===== config.mk =====
export PLATFORM = asap7
export DESIGN_NAME = regs_arbiter
export DESIGN_NICKNAME = d
export VERILOG_FILES = /design/src/rtl/regs_arbiter.sv
export SDC_FILE = /design/constraint.sdc
export NUM_CORES = 1
export LEC_CHECK = 0
export ABC_AREA = 1
export CAP_MARGIN = 10
export CORE_ASPECT_RATIO = 1.2
export CORE_MARGIN = 1.2
export CORE_UTILIZATION = 45
export CORNER = BC
export DETAILED_ROUTE_END_ITERATION = 10
export DONT_BUFFER_PORTS = 1
export PLACE_DENSITY = 0.72
export RECOVER_POWER = 100
export SYNTH_ARGS = -nofsm -noshare
export SYNTH_HDL_FRONTEND = slang
export SYNTH_SLANG_ARGS = --single-unit

===== constraint.sdc =====
# times in ps, capacitances in fF
create_clock -name clk -period 195 [get_ports clk]
set_clock_uncertainty 10 [all_clocks]
set_input_delay 9.75 -clock clk [delete_from_list [all_inputs] [get_ports clk]]
set_output_delay 9.75 -clock clk [all_outputs]
set_load 1 [all_outputs]

===== src/rtl/regs_arbiter.sv =====
// rtl/regs_arbiter.sv - two-requester arbiter for the PWM register-file bus
// Optional round-robin tie-break under REGS_ARB_RR_EN (fixed m0 priority otherwise).
module regs_arbiter #(
  parameter int                ADDR_W   = 6,
  parameter int                DATA_W   = 8,
  parameter logic [ADDR_W-1:0] MAX_ADDR = 6'h0D
) (
  input  logic              clk,
  input  logic              rst_n,
  input  logic              m0_req,
  input  logic              m0_we,
  input  logic [ADDR_W-1:0] m0_addr,
  input  logic [DATA_W-1:0] m0_wdata,
  output logic              m0_ack,
  output logic              m0_err,
  output logic [DATA_W-1:0] m0_rdata,
  input  logic              m1_req,
  input  logic              m1_we,
  input  logic [ADDR_W-1:0] m1_addr,
  input  logic [DATA_W-1:0] m1_wdata,
  output logic              m1_ack,
  output logic              m1_err,
  output logic [DATA_W-1:0] m1_rdata,
  output logic              read,
  output logic              write,
  output logic [ADDR_W-1:0] addr,
  output logic [DATA_W-1:0] data_write,
  input  logic [DATA_W-1:0] data_read,
  output logic              busy,
  output logic              owner
);

  typedef enum logic [2:0] {IDLE, WR, RD1, RD2, ACK} state_t;

  // Counter-value register: readable, but writes are refused.
  localparam logic [ADDR_W-1:0] RO_ADDR = ADDR_W'(8);

  state_t              state, state_n;
  logic                read_n, write_n, busy_n, owner_n;
  logic                m0_ack_n, m0_err_n, m1_ack_n, m1_err_n;
  logic [ADDR_W-1:0]   addr_n;
  logic [DATA_W-1:0]   data_write_n, m0_rdata_n, m1_rdata_n;

  logic                any_req, win, sel_we, reject;
  logic [ADDR_W-1:0]   sel_addr;
  logic [DATA_W-1:0]   sel_wdata;

  assign any_req = m0_req | m1_req;

`ifdef REGS_ARB_RR_EN
  logic last_grant;

  always_ff @(posedge clk or negedge rst_n) begin
    if (!rst_n)
      last_grant <= 1'b1;
    else if (state == IDLE && any_req)
      last_grant <= win;
  end

  assign win = (m0_req && m1_req) ? ~last_grant : m1_req;
`else
  assign win = ~m0_req;
`endif

  assign sel_we    = win ? m1_we    : m0_we;
  assign sel_addr  = win ? m1_addr  : m0_addr;
  assign sel_wdata = win ? m1_wdata : m0_wdata;
  assign reject    = (sel_addr > MAX_ADDR) || (sel_we && sel_addr == RO_ADDR);

  always_comb begin
    state_n      = state;
    read_n       = 1'b0;
    write_n      = 1'b0;
    m0_ack_n     = 1'b0;
    m0_err_n     = 1'b0;
    m1_ack_n     = 1'b0;
    m1_err_n     = 1'b0;
    addr_n       = addr;
    data_write_n = data_write;
    owner_n      = owner;
    m0_rdata_n   = m0_rdata;
    m1_rdata_n   = m1_rdata;
    case (state)
      IDLE: begin
        if (any_req) begin
          owner_n      = win;
          addr_n       = sel_addr;
          data_write_n = sel_wdata;
          if (reject) begin
            state_n = ACK;
            if (win) begin
              m1_ack_n = 1'b1;
              m1_err_n = 1'b1;
              if (!sel_we) m1_rdata_n = '0;
            end else begin
              m0_ack_n = 1'b1;
              m0_err_n = 1'b1;
              if (!sel_we) m0_rdata_n = '0;
            end
          end else if (sel_we) begin
            state_n = WR;
            write_n = 1'b1;
          end else begin
            state_n = RD1;
            read_n  = 1'b1;
          end
        end
      end
      WR: begin
        state_n  = ACK;
        m0_ack_n = ~owner;
        m1_ack_n = owner;
      end
      RD1: begin
        state_n = RD2;
        read_n  = 1'b1;
      end
      RD2: begin
        // Register file's buffered data is valid during this cycle.
        state_n  = ACK;
        m0_ack_n = ~owner;
        m1_ack_n = owner;
        if (owner) m1_rdata_n = data_read;
        else       m0_rdata_n = data_read;
      end
      ACK:     state_n = IDLE;
      default: state_n = IDLE;
    endcase
    busy_n = (state_n != IDLE);
  end

  always_ff @(posedge clk or negedge rst_n) begin
    if (!rst_n) begin
      state      <= IDLE;
      read       <= 1'b0;
      write      <= 1'b0;
      busy       <= 1'b0;
      owner      <= 1'b0;
      m0_ack     <= 1'b0;
      m0_err     <= 1'b0;
      m1_ack     <= 1'b0;
      m1_err     <= 1'b0;
      addr       <= '0;
      data_write <= '0;
      m0_rdata   <= '0;
      m1_rdata   <= '0;
    end else begin
      state      <= state_n;
      read       <= read_n;
      write      <= write_n;
      busy       <= busy_n;
      owner      <= owner_n;
      m0_ack     <= m0_ack_n;
      m0_err     <= m0_err_n;
      m1_ack     <= m1_ack_n;
      m1_err     <= m1_err_n;
      addr       <= addr_n;
      data_write <= data_write_n;
      m0_rdata   <= m0_rdata_n;
      m1_rdata   <= m1_rdata_n;
    end
  end

endmodule

Yosys cells after proc, flatten, opt, wreduce, memory -nomap -nowiden. Cells that the tools add are included.

Flip-flop bits (word level): 41. Output and inout bits: 38. Word-level logic and storage cells: 73. Input port bits: 42.

Magnitude comparators: 1. Reductions and logical operators: 9. Bitwise gates (word level): 3. Muxes and demuxes: 36. Equality and inequality tests: 11.

Operators with widths (number): $mux W8 (10); $pmux W8 S2 (2); $mux W1 (16); $ne A2 B2 Y1 const B (7); $reduce_and A6 Y1 (2); $pmux W3 S3 (1); $eq A3 B2 Y1 const B (2); $eq A6 B4 Y1 const B (1); $gt A6 B4 Y1 const B (1); $mux W3 (2); $mux W6 (1); $pmux W1 S2 (3); $eq A3 B1 Y1 const B (1); $logic_not A3 Y1 (1); $reduce_bool A3 Y1 (1); $mux W2 (1); $not A1 Y1 (2); $reduce_and A2 Y1 (1); $reduce_bool A2 Y1 (1); $reduce_or A2 Y1 (1); $logic_and A1 B1 Y1 (1); $logic_or A1 B1 Y1 (1); $or A1 B1 Y1 (1).

Depth between registers and ports, before layout. Gate-level depths: netlist of the first run.

Word-level depth: 8. Gate-level depth with buffers: 10. Depth with buffers taken out: 8.

Worst setup path before layout of the first run. No wires, ideal clock.

Kind: register to register. From: reg, netlist name read. To: reg m0_rdata[0]. Period minus slack after synthesis: 195.3 ps. Required time: 170.0 ps. Setup time: 15.0 ps. Path slack: -0.3 ps. Cell stages (with the launch flop): 8. Arrival: 170.3 ps. Path buffers: 1. Cells stage by stage: DFFASRHQNx1 > INVx2 > AND3x1 > AO22x1 > BUFx5 > INVx2 > AOI21x1 > NOR2x1.

RTL lines: end signal, assigned (line 159) `m0_rdata <= m0_rdata_n;`; end, declared (line 16) `output logic [DATA_W-1:0] m0_rdata,`.

Final worst setup path of the first run.
From: reg state[0]. To: reg m0_rdata[0].

Word-level cells in the longest chain between the ends: 3. Elaborated cells on any way between the ends: 10. Those cells by class: eq/ne: 6; mux: 1; reduce/logical: 3.

Ends and longest elaborated chain: start, declared (line 38) `state_t state, state_n;`; start signal, assigned (line 148) `state <= state_n;`; $eq A3 B2 Y1 / $logic_not A3 Y1 (equally long branches) (line 83) `case (state)`; $ne A2 B2 Y1 (no source line) / $reduce_bool A2 Y1 (equally long branches); $reduce_and A6 Y1 (no source line).

Several ways; a longest one is shown, not always the timed one. A chain may end at the register's enable or synchronous reset.

==> reports/results.ini, run 1 <==
[detailed_routing]
vias = 2689
drtIter0Drc = 13
routed_wl_um = 745
dr.pass1.iters = 4
ant_nets = 0
viasPerCell = 5.52
drc = 0
wire_per_inst_um = 1.53

[cells_and_area]
multi_input_area_um2 = 15.1
drive_gt1_share_pct = 37.2
seq_area_um2 = 15.2
num-nets-final = 460
areaGrowthSynthToFinish_pct = 36.0
fillers = 377
n_antenna_cell = 0

[worst_setup_path]
rr_worst_depth = 7
crit_path_end_kind = flop
worstPathCellList = BUFx3 > INVx1 > AND3x2 > AO22x2 > BUFx3 > NOR3x1 > NOR2x1
critPathMaxStageDelay_ps = 47
worstPathArrival_ps = 207
timing.rr.start = state[0]$_DFF_PN0_
path_common_cell = BUFx3
cp_max_fo = 5
crit_type = reg -> reg
slowest_stage = DFFASRHQNx1
start_kind = flop
rrSetupSlack_ps = 5
required_ps = 212
reg2reg_to = m0_rdata[0]$_DFFE_PN0P_

[logic_synthesis]
avgSynthCellArea_um2 = 0.128
ys.flop_type = DFFASRHQNx1
synth_cell_types = 26
synth_commonest_cells = INVx1, DFFASRHQNx1, AO21x1, NOR2x1, AND2x2
synth_top_area_share_pct = 44.2
synth.most_common_cell = INVx1
ys_warn_count = 1
yosysTopAreaCell = DFFASRHQNx1
ys_seq_area_share_pct = 44.2
syn_inst = 268
async_reset_ff_share_pct = 100
syn_area_um2 = 34.3
synthTopCellsByArea = DFFASRHQNx1, AO21x1, INVx1
synth_seq_cells = 40

[global_route]
grt_pass1_wl_mm = 1.21
grt_pass1_vias = 2770
grt_max_degree = 41
grt_overflow = 0
grt_use_total_pct = 7.55

[clocking]
clock_path_buffers = 2
h-tree-depth = 2
cts_sinks = 40
cts_tree = done
cts_buffers = 5
clock_latency_ps = 39
clock-root-buffer = BUFx2
path_clk_slew_ps = 27

[sta]
fin_crit_sh_pct = 97.6
hold_violations = 0
fmax_ghz = 5.26
whs_ps = 2.08
relSlewSlack_pct = 59.3
tns_ps = 0
tightest_slew_ps = 130
period_needed_ps = 190
maxSlewViolCount = 0
rsz0062_at_grt = false
setup_violations = 0

[floorplanning]
core_area_um2 = 72.4
die_w_um = 10.4
fp-row-count = 34
fp.dieArea_um2 = 124
io_pins = 80
start_util_pct = 47.4
die_h_um = 12.0

[placed_design]
hpwl_um = 509
port_buffers = 0
gp_congestion = 0.535

[min_path]
whs_path_depth = 6
holdCritStartpoint = m0_addr[3]
hold_path_end = addr[3]$_DFFE_PN0P_
hold_class = in -> reg

[outcome]
outcome = finished clean

[job]
cap_violations = 0

[power]
p_leak_nw = 22.4
p_per_area_mw_per_mm2 = 35100
ir_drop_v = 0.00790

how the worst max path moves through the flow:
stage / endpoint / slack, ps / from
6_report: m0_rdata[0]$_DFFE_PN0P_ / 5 / state[0]$_DFF_PN0_
5_1_grt: m0_rdata[0]$_DFFE_PN0P_ / 0.04 / state[0]$_DFF_PN0_
4_1_cts: m0_rdata[4]$_DFFE_PN0P_ / 0.02 / state[0]$_DFF_PN0_
3_5_place_dp: m0_rdata[4]$_DFFE_PN0P_ / -0.5 / state[0]$_DFF_PN0_
3_3_place_gp: m0_rdata[6]$_DFFE_PN0P_ / 5 / state[0]$_DFF_PN0_
2_1_floorplan: m1_rdata[0]$_DFFE_PN0P_ / 2 / state[2]$_DFF_PN0_
per-layer routing:
metal	share of wire [%]	routed length, µm	global-route usage, %
M7	0	0	0
M6	0	0	0
M5	5.8	43	2.44
M4	9.1	68	3.17
M3	51	380	16.9
M2	34	253	14.1
timing repair:
action | in CTS | in global routing
hold buffers | 102 | 0
endpoints found under the setup margin | 8 | 8
resized for setup | 2 | 2
pin swaps | 1 | 1
hold endpoints to repair | 78 | 0
setup buffers | 0 | 1
report_power, final:
group          leakage, nW  switching (W)  total (W)  internal (W)
clock                0.826       0.000100   0.000227      0.000127
combinational         17.1       0.000495   0.000858      0.000363
sequential            4.46      0.0000565   0.000550      0.000493
cell families after synthesis:
kind of cell           synth area share, %
AND/OR/NAND/NOR                       27.1
buffers and inverters                 11.6
AO/OA/AOI/OAI                         17.0
flip-flops                            44.2
other                                0.128
flip-flops by register name, indices dropped and copies added (netlist names):
name        cells
owner           1
addr            6
m1_ack          1
data_write      8
write           1
read            1
busy            1
m0_ack          1
m1_rdata        8
m0_rdata        8
m0_err          1
m1_err          1
state           2
worst max-delay path: cells and delay by family, from the launching register on:
| family | cells | cell delay [ps] |
|---|---|---|
| buf+inv | 3 | 47 |
| flops | 1 | 47 |
| simple gates | 3 | 50 |
| compound gates | 1 | 22 |
placed cells by master (no fill, tap or decap), drive strengths merged:
cell	Yosys	final
AO22	1	1
NOR2	25	25
TIEHI	1	40
OR3	1	1
DFFASRHQN	40	40
OR4	8	8
AOI22	1	1
BUF	10	122
OAI21	13	13
INV	63	63
OR2	1	1
NAND2	20	20
AND3	13	13
NOR3	8	8
OA21	2	2
AO21	29	29
AOI21	11	11
AND2	21	21
through the flow:
stage	total power [W]	cell area, µm²	util, %	cells	worst slack, ps
2_1_floorplan	0.00122	36.0	-	307	2.43
3_3_place_gp	0.00132	38.0	52.5	376	4.81
3_5_place_dp	0.00133	38.0	52.5	376	-0.452
4_1_cts	0.00163	46.5	64.2	486	0.0175
5_1_grt	0.00170	46.6	64.4	487	0.0378
6_report	0.00164	46.6	64.4	487	4.72
area by class of cell:
cell class	count	area share, %
Sequential cell	40	32.5
Multi-Input combinational cell	154	32.5
Timing Repair Buffer	114	18.7
Inverter	63	6.13
Tap cell	68	4.25
Tie cell	40	3.75
Clock buffer	8	2.16
No activity file was read; power rests on OpenSTA's default activity.
==> inputs of run 2 (changes only) <==
--- a/config.mk
+++ b/config.mk
@@ -11,6 +11,7 @@
 export CORE_MARGIN = 1.2
 export CORE_UTILIZATION = 45
 export CORNER = BC
+export CTS_BUF_LIST = BUFx16f_ASAP7_75t_R
 export DETAILED_ROUTE_END_ITERATION = 10
 export DONT_BUFFER_PORTS = 1
 export PLACE_DENSITY = 0.72
==> run 2 against run 1 <==
Non-clock buffer count decreased by 38. Clock power increased by 60%. Power increased by 6.2%. Critical path type unchanged. Wire length decreased by 7.4%. First-iteration DRC count decreased by 31%. Via count decreased by 7.3%. Clock-buffer cell count decreased by 3. Largest cell class unchanged.
==> reports/results.ini, run 2 (same netlist as run 1, synthesis figures left out) <==
[outcome]
outcome = finished clean

[sta]
hold_violations = 0
period_needed_ps = 191
fin_ws_ps = 4.42
whs_ps = 0.603
maxSlewViolCount = 0
setup_violations = 0
fmax_ghz = 5.25
relSlewSlack_pct = 60.9
fin_crit_sh_pct = 97.7
rsz0062_at_grt = false
tightest_slew_ps = 125
tns_ps = 0

[worst_setup_path]
start_kind = flop
worstPathCellList = BUFx3 > INVx1 > AND3x1 > INVx2 > OR4x1 > BUFx2 > OAI21x1
worstPathArrival_ps = 198
crit_type = reg -> reg
required_ps = 202
path_depth = 7
cp_max_fo = 9
critPathMaxStageDelay_ps = 42
rr_worst_depth = 7
critPathBufInv = 4
slowest_stage = DFFASRHQNx1
crit_family = buffers and inverters
crit_path_end_kind = flop
rrSetupSlack_ps = 4

[power]
ir_drop_v = 0.00977
p_leak_nw = 21.6
p_per_area_mw_per_mm2 = 38900

[clocking]
cts_buffers = 5
cts_tree = done
clock_path_buffers = 2
path_clk_slew_ps = 9
h-tree-depth = 2
clock_latency_ps = 31
cts_sinks = 40
clock-root-buffer = BUFx16f

[floorplanning]
fp-row-count = 34
die_w_um = 10.4
io_pins = 80
start_util_pct = 47.4
die_h_um = 12.0
fp.dieArea_um2 = 124
core_area_um2 = 72.4

[detailed_routing]
dr.pass1.iters = 3
vias = 2494
ant_nets = 0
wirelength_m2_um = 231
dr.max_layer_used = M5
routed-wl-m4_um = 72
drc = 0
wire_per_inst_um = 1.54
viasPerCell = 5.55
drtIter0Drc = 9
m3_length_um = 337
routed_wl_um = 690

[min_path]
hold_class = in -> reg
whs_path_depth = 5

[global_route]
grt_use_total_pct = 6.91
grt_pass1_wl_mm = 1.11
grt_overflow = 0
grt_pass1_vias = 2524
grt_max_degree = 41

[cells_and_area]
fillers = 380
drive_gt1_share_pct = 30.7
layout_commonest_cell = BUFx2
final_cell_area_um2 = 44.6
final_cells = 449
mostFrequentLayoutCells = BUFx2, INVx1, DFFASRHQNx1, TIEHIx1, AO21x1
largestRegisters = data_write (8), m0_rdata (8), m1_rdata (8)
num-nets-final = 422
areaGrowthSynthToFinish_pct = 30.1
n_antenna_cell = 0

[job]
cap_violations = 0

[placed_design]
place_area_um2 = 38.0
port_buffers = 0
gp_congestion = 0.535
hpwl_um = 509
dpl.cell_count = 376
place_ws_ps = -0.452

==> run 2: worst paths after layout <==
| kind | startpoint | end |
|---|---|---|
| setup / recovery | state[0]$_DFF_PN0_ | m1_rdata[5]$_DFFE_PN0P_ |
| hold / removal | m1_we | state[0]$_DFF_PN0_ |
| setup reg to reg | state[0]$_DFF_PN0_ | m1_rdata[5]$_DFFE_PN0P_ |
| hold reg to reg | m1_rdata[6]$_DFFE_PN0P_ | m1_rdata[6]$_DFFE_PN0P_ |
| max in group asynchronous | rst_n | m1_rdata[7]$_DFFE_PN0P_ |
| min in group asynchronous | rst_n | data_write[3]$_DFFE_PN0P_ |
==> run 2: worst register-to-register path: cells and delay by family (launching register included) <==
| family | cells | stage delay, ps |
|---|---|---|
| flip-flops | 1 | 42 |
| AO/OA/AOI/OAI | 1 | 6 |
| AND/OR/NAND/NOR | 2 | 58 |
| buffers and inverters | 4 | 61 |
==> run 2: metal layers <==
metal	GRT usage (%)	vias to the layer above
M7	0	-
M6	0	0
M5	2.68	0
M4	3.04	45
M3	14.8	148
M2	13.2	1291
M1	-	1010
==> run 2: power by group <==
group	switching, W	internal [W]	total [W]
logic	0.000481	0.000338	0.000819
registers	0.0000564	0.000499	0.000555
clock network	0.000125	0.000238	0.000363
==> run 2: metrics by stage <==
stage	util, %	total power (W)
6_report	61.6	0.00174
2_1_floorplan	-	0.00122
4_1_cts	61.4	0.00174
5_1_grt	61.6	0.00180
3_5_place_dp	52.5	0.00133
3_3_place_gp	52.5	0.00132
==> run 2: layout make-up <==
cell class / instances / area (µm²) / share of cell area, %
clock inverter: 3 / 0.175 / 0.392
timing repair buffer: 76 / 5.93 / 13.3
sequential: 40 / 15.2 / 34.0
inverter: 63 / 2.87 / 6.44
tie: 40 / 1.75 / 3.92
multi-input combinational: 154 / 15.1 / 33.9
tap: 68 / 1.98 / 4.44
clock buffer: 5 / 1.60 / 3.59
==> run 2: what timing repair did <==
action / CTS / global route
endpoints found under the setup margin: 8 / 8
hold endpoints to repair: 77 / 0
cloned: 0 / 0
setup buffers: 0 / 1
gates resized for setup: 1 / 1
pin swaps: 0 / 1
hold buffers: 64 / 0
==> inputs of run 3 (changes only) <==
--- a/config.mk
+++ b/config.mk
@@ -14,7 +14,8 @@
 export CTS_BUF_LIST = BUFx16f_ASAP7_75t_R
 export DETAILED_ROUTE_END_ITERATION = 10
 export DONT_BUFFER_PORTS = 1
-export PLACE_DENSITY = 0.72
+export HOLD_SLACK_MARGIN = 10.0
+export PLACE_DENSITY = 0.7
 export RECOVER_POWER = 100
 export SYNTH_ARGS = -nofsm -noshare
 export SYNTH_HDL_FRONTEND = slang
==> constraint.sdc (replaced) <==
# times in ps, capacitances in fF
create_clock -name clk -period 200 [get_ports clk]
set_clock_uncertainty 10 [all_clocks]
set_input_delay 10 -clock clk [delete_from_list [all_inputs] [get_ports clk]]
set_output_delay 10 -clock clk [all_outputs]
set_load 1 [all_outputs]
==> run 3 against run 2 <==
Design area is 4.9% higher. Largest power group unchanged. Worst setup slack better by 2.9 ps. Worst hold slack gained 10 ps. Critical path type unchanged.
==> reports/results.ini, run 3 (same netlist as run 1, synthesis figures left out) <==
[detailed_routing]
wire_per_inst_um = 1.49
routed_wl_um = 718
viasPerCell = 5.49
dr.pass1.iters = 2
drc = 0
vias = 2641
ant_nets = 0
drtIter0Drc = 45

[placed_design]
port_buffers = 0
hpwl_um = 505
gp_congestion = 0.528
place_area_um2 = 37.9
place_ws_ps = 7.79

[sta]
setup_violations = 0
relSlewSlack_pct = 61.7
tightest_slew_ps = 122
rsz0062_at_grt = false
period_needed_ps = 193
fin_ws_ps = 7.29
maxSlewViolCount = 0
fmax_ghz = 5.19
hold_violations = 0
tns_ps = 0
fin_crit_sh_pct = 96.4

[cells_and_area]
largestRegisters = data_write (8), m0_rdata (8), m1_rdata (8)
seq_area_um2 = 15.2
fillers = 354
layout_commonest_cell = BUFx2
final_util_pct = 64.7
areaGrowthSynthToFinish_pct = 36.5
n_antenna_cell = 0
num-nets-final = 454
multi_input_area_um2 = 15.1
mostFrequentLayoutCells = BUFx2, INVx1, DFFASRHQNx1, TIEHIx1, AO21x1
final_cell_area_um2 = 46.8
drive_gt1_share_pct = 35.6

[clocking]
clock_path_buffers = 2
h-tree-depth = 2
cts_tree = done
clock_latency_ps = 31
cts_sinks = 40
cts_buffers = 5
path_clk_slew_ps = 8
clock-root-buffer = BUFx16f

[floorplanning]
io_pins = 80
core_area_um2 = 72.4
fp.dieArea_um2 = 124
die_h_um = 12.0
start_util_pct = 47.4
fp-row-count = 34
die_w_um = 10.4

[worst_setup_path]
path_depth = 7
worstPathCellList = BUFx3 > INVx1 > AND3x1 > INVx1 > OR4x1 > BUFx2 > OAI21x1
critPathMaxStageDelay_ps = 41
critPathBufInv = 4
crit_path_end_kind = flop
start_kind = flop
rr_worst_depth = 7
cp_max_fo = 9
slowest_stage = DFFASRHQNx1
timing.rr.start = state[0]$_DFF_PN0_
rrSetupSlack_ps = 7
crit_type = reg -> reg
crit_family = buffers and inverters
reg2reg_to = m1_rdata[2]$_DFFE_PN0P_
required_ps = 206
worstPathArrival_ps = 199
path_common_cell = INVx1

[power]
ir_drop_v = 0.00846
p_per_area_mw_per_mm2 = 37800
p_leak_nw = 23.0

[global_route]
grt_pass1_vias = 2585
grt_max_degree = 41
grt_pass1_wl_mm = 1.17
grt_use_total_pct = 7.26
grt.busiest_layer = M3
use_m3_pct = 15.9
grt_overflow = 0
m2_usage_pct = 13.8
gr-usage-m4_pct = 3.14

[min_path]
hold_path_end = m0_rdata[6]$_DFFE_PN0P_
whs_path_depth = 5
holdCritStartpoint = data_read[6]
hold_class = in -> reg

[job]
cap_violations = 0

[outcome]
outcome = finished clean

## run 3: cell types whose count changed in the layout (fill, tap and decap cells not counted), sizes merged
cell  previous run  this run
BUF             81       113
## run 3: metrics by stage
step                hold WS, ps  std cells  power, W
global placement          -15.8        376   0.00127
CTS                        10.9        479   0.00175
finish                     10.7        481   0.00177
floorplan                 -16.9        307   0.00119
detailed placement        -15.7        376   0.00128
global route               11.5        481   0.00184
## run 3: worst min-delay path: cells and delay by family
family                 cells  cell delay [ps]
and+or+nand+nor            3               29
buffers and inverters      2               24
## run 3: worst max path at each step
stage | startpoint | endpoint | slack [ps]
finish | state[0]$_DFF_PN0_ | m1_rdata[2]$_DFFE_PN0P_ | 7
global route | state[0]$_DFF_PN0_ | m1_rdata[5]$_DFFE_PN0P_ | 3
CTS | state[2]$_DFF_PN0_ | data_write[7]$_DFFE_PN0P_ | 4
detailed placement | state[0]$_DFF_PN0_ | m0_rdata[2]$_DFFE_PN0P_ | 8
global placement | state[0]$_DFF_PN0_ | m0_rdata[0]$_DFFE_PN0P_ | 11
floorplan | read$_DFF_PN0_ | m0_rdata[0]$_DFFE_PN0P_ | 5
## run 3: per-layer routing
layer / routed length [µm] / up-vias
M2: 235 / 1376
M6: 0 / 0
M5: 42 / 0
M1: - / 1074
M3: 370 / 144
M4: 70 / 47
M7: 0 / -
## run 3: timing repair
action                     CTS  global route
setup endpoints to repair    0            15
hold endpoints to repair    78             0
hold buffers                95             0
resized for setup            0             3
setup buffers                0             1
## run 3: final cells by class
type	count	area share (%)
flip-flops and latches	40	32.4
clock buffers	5	3.43
tie cells	40	3.74
repair buffers	108	17.5
multi-input cells	154	32.4
inverters	63	6.07
clock inverters	3	0.311
well taps	68	4.24
## run 3: power by group
group | total [W] | switching (W) | internal, W
registers | 0.000543 | 0.0000565 | 0.000486
logic | 0.000878 | 0.000489 | 0.000388
clock network | 0.000350 | 0.000119 | 0.000231
total | 0.00177 | 0.000664 | 0.00111
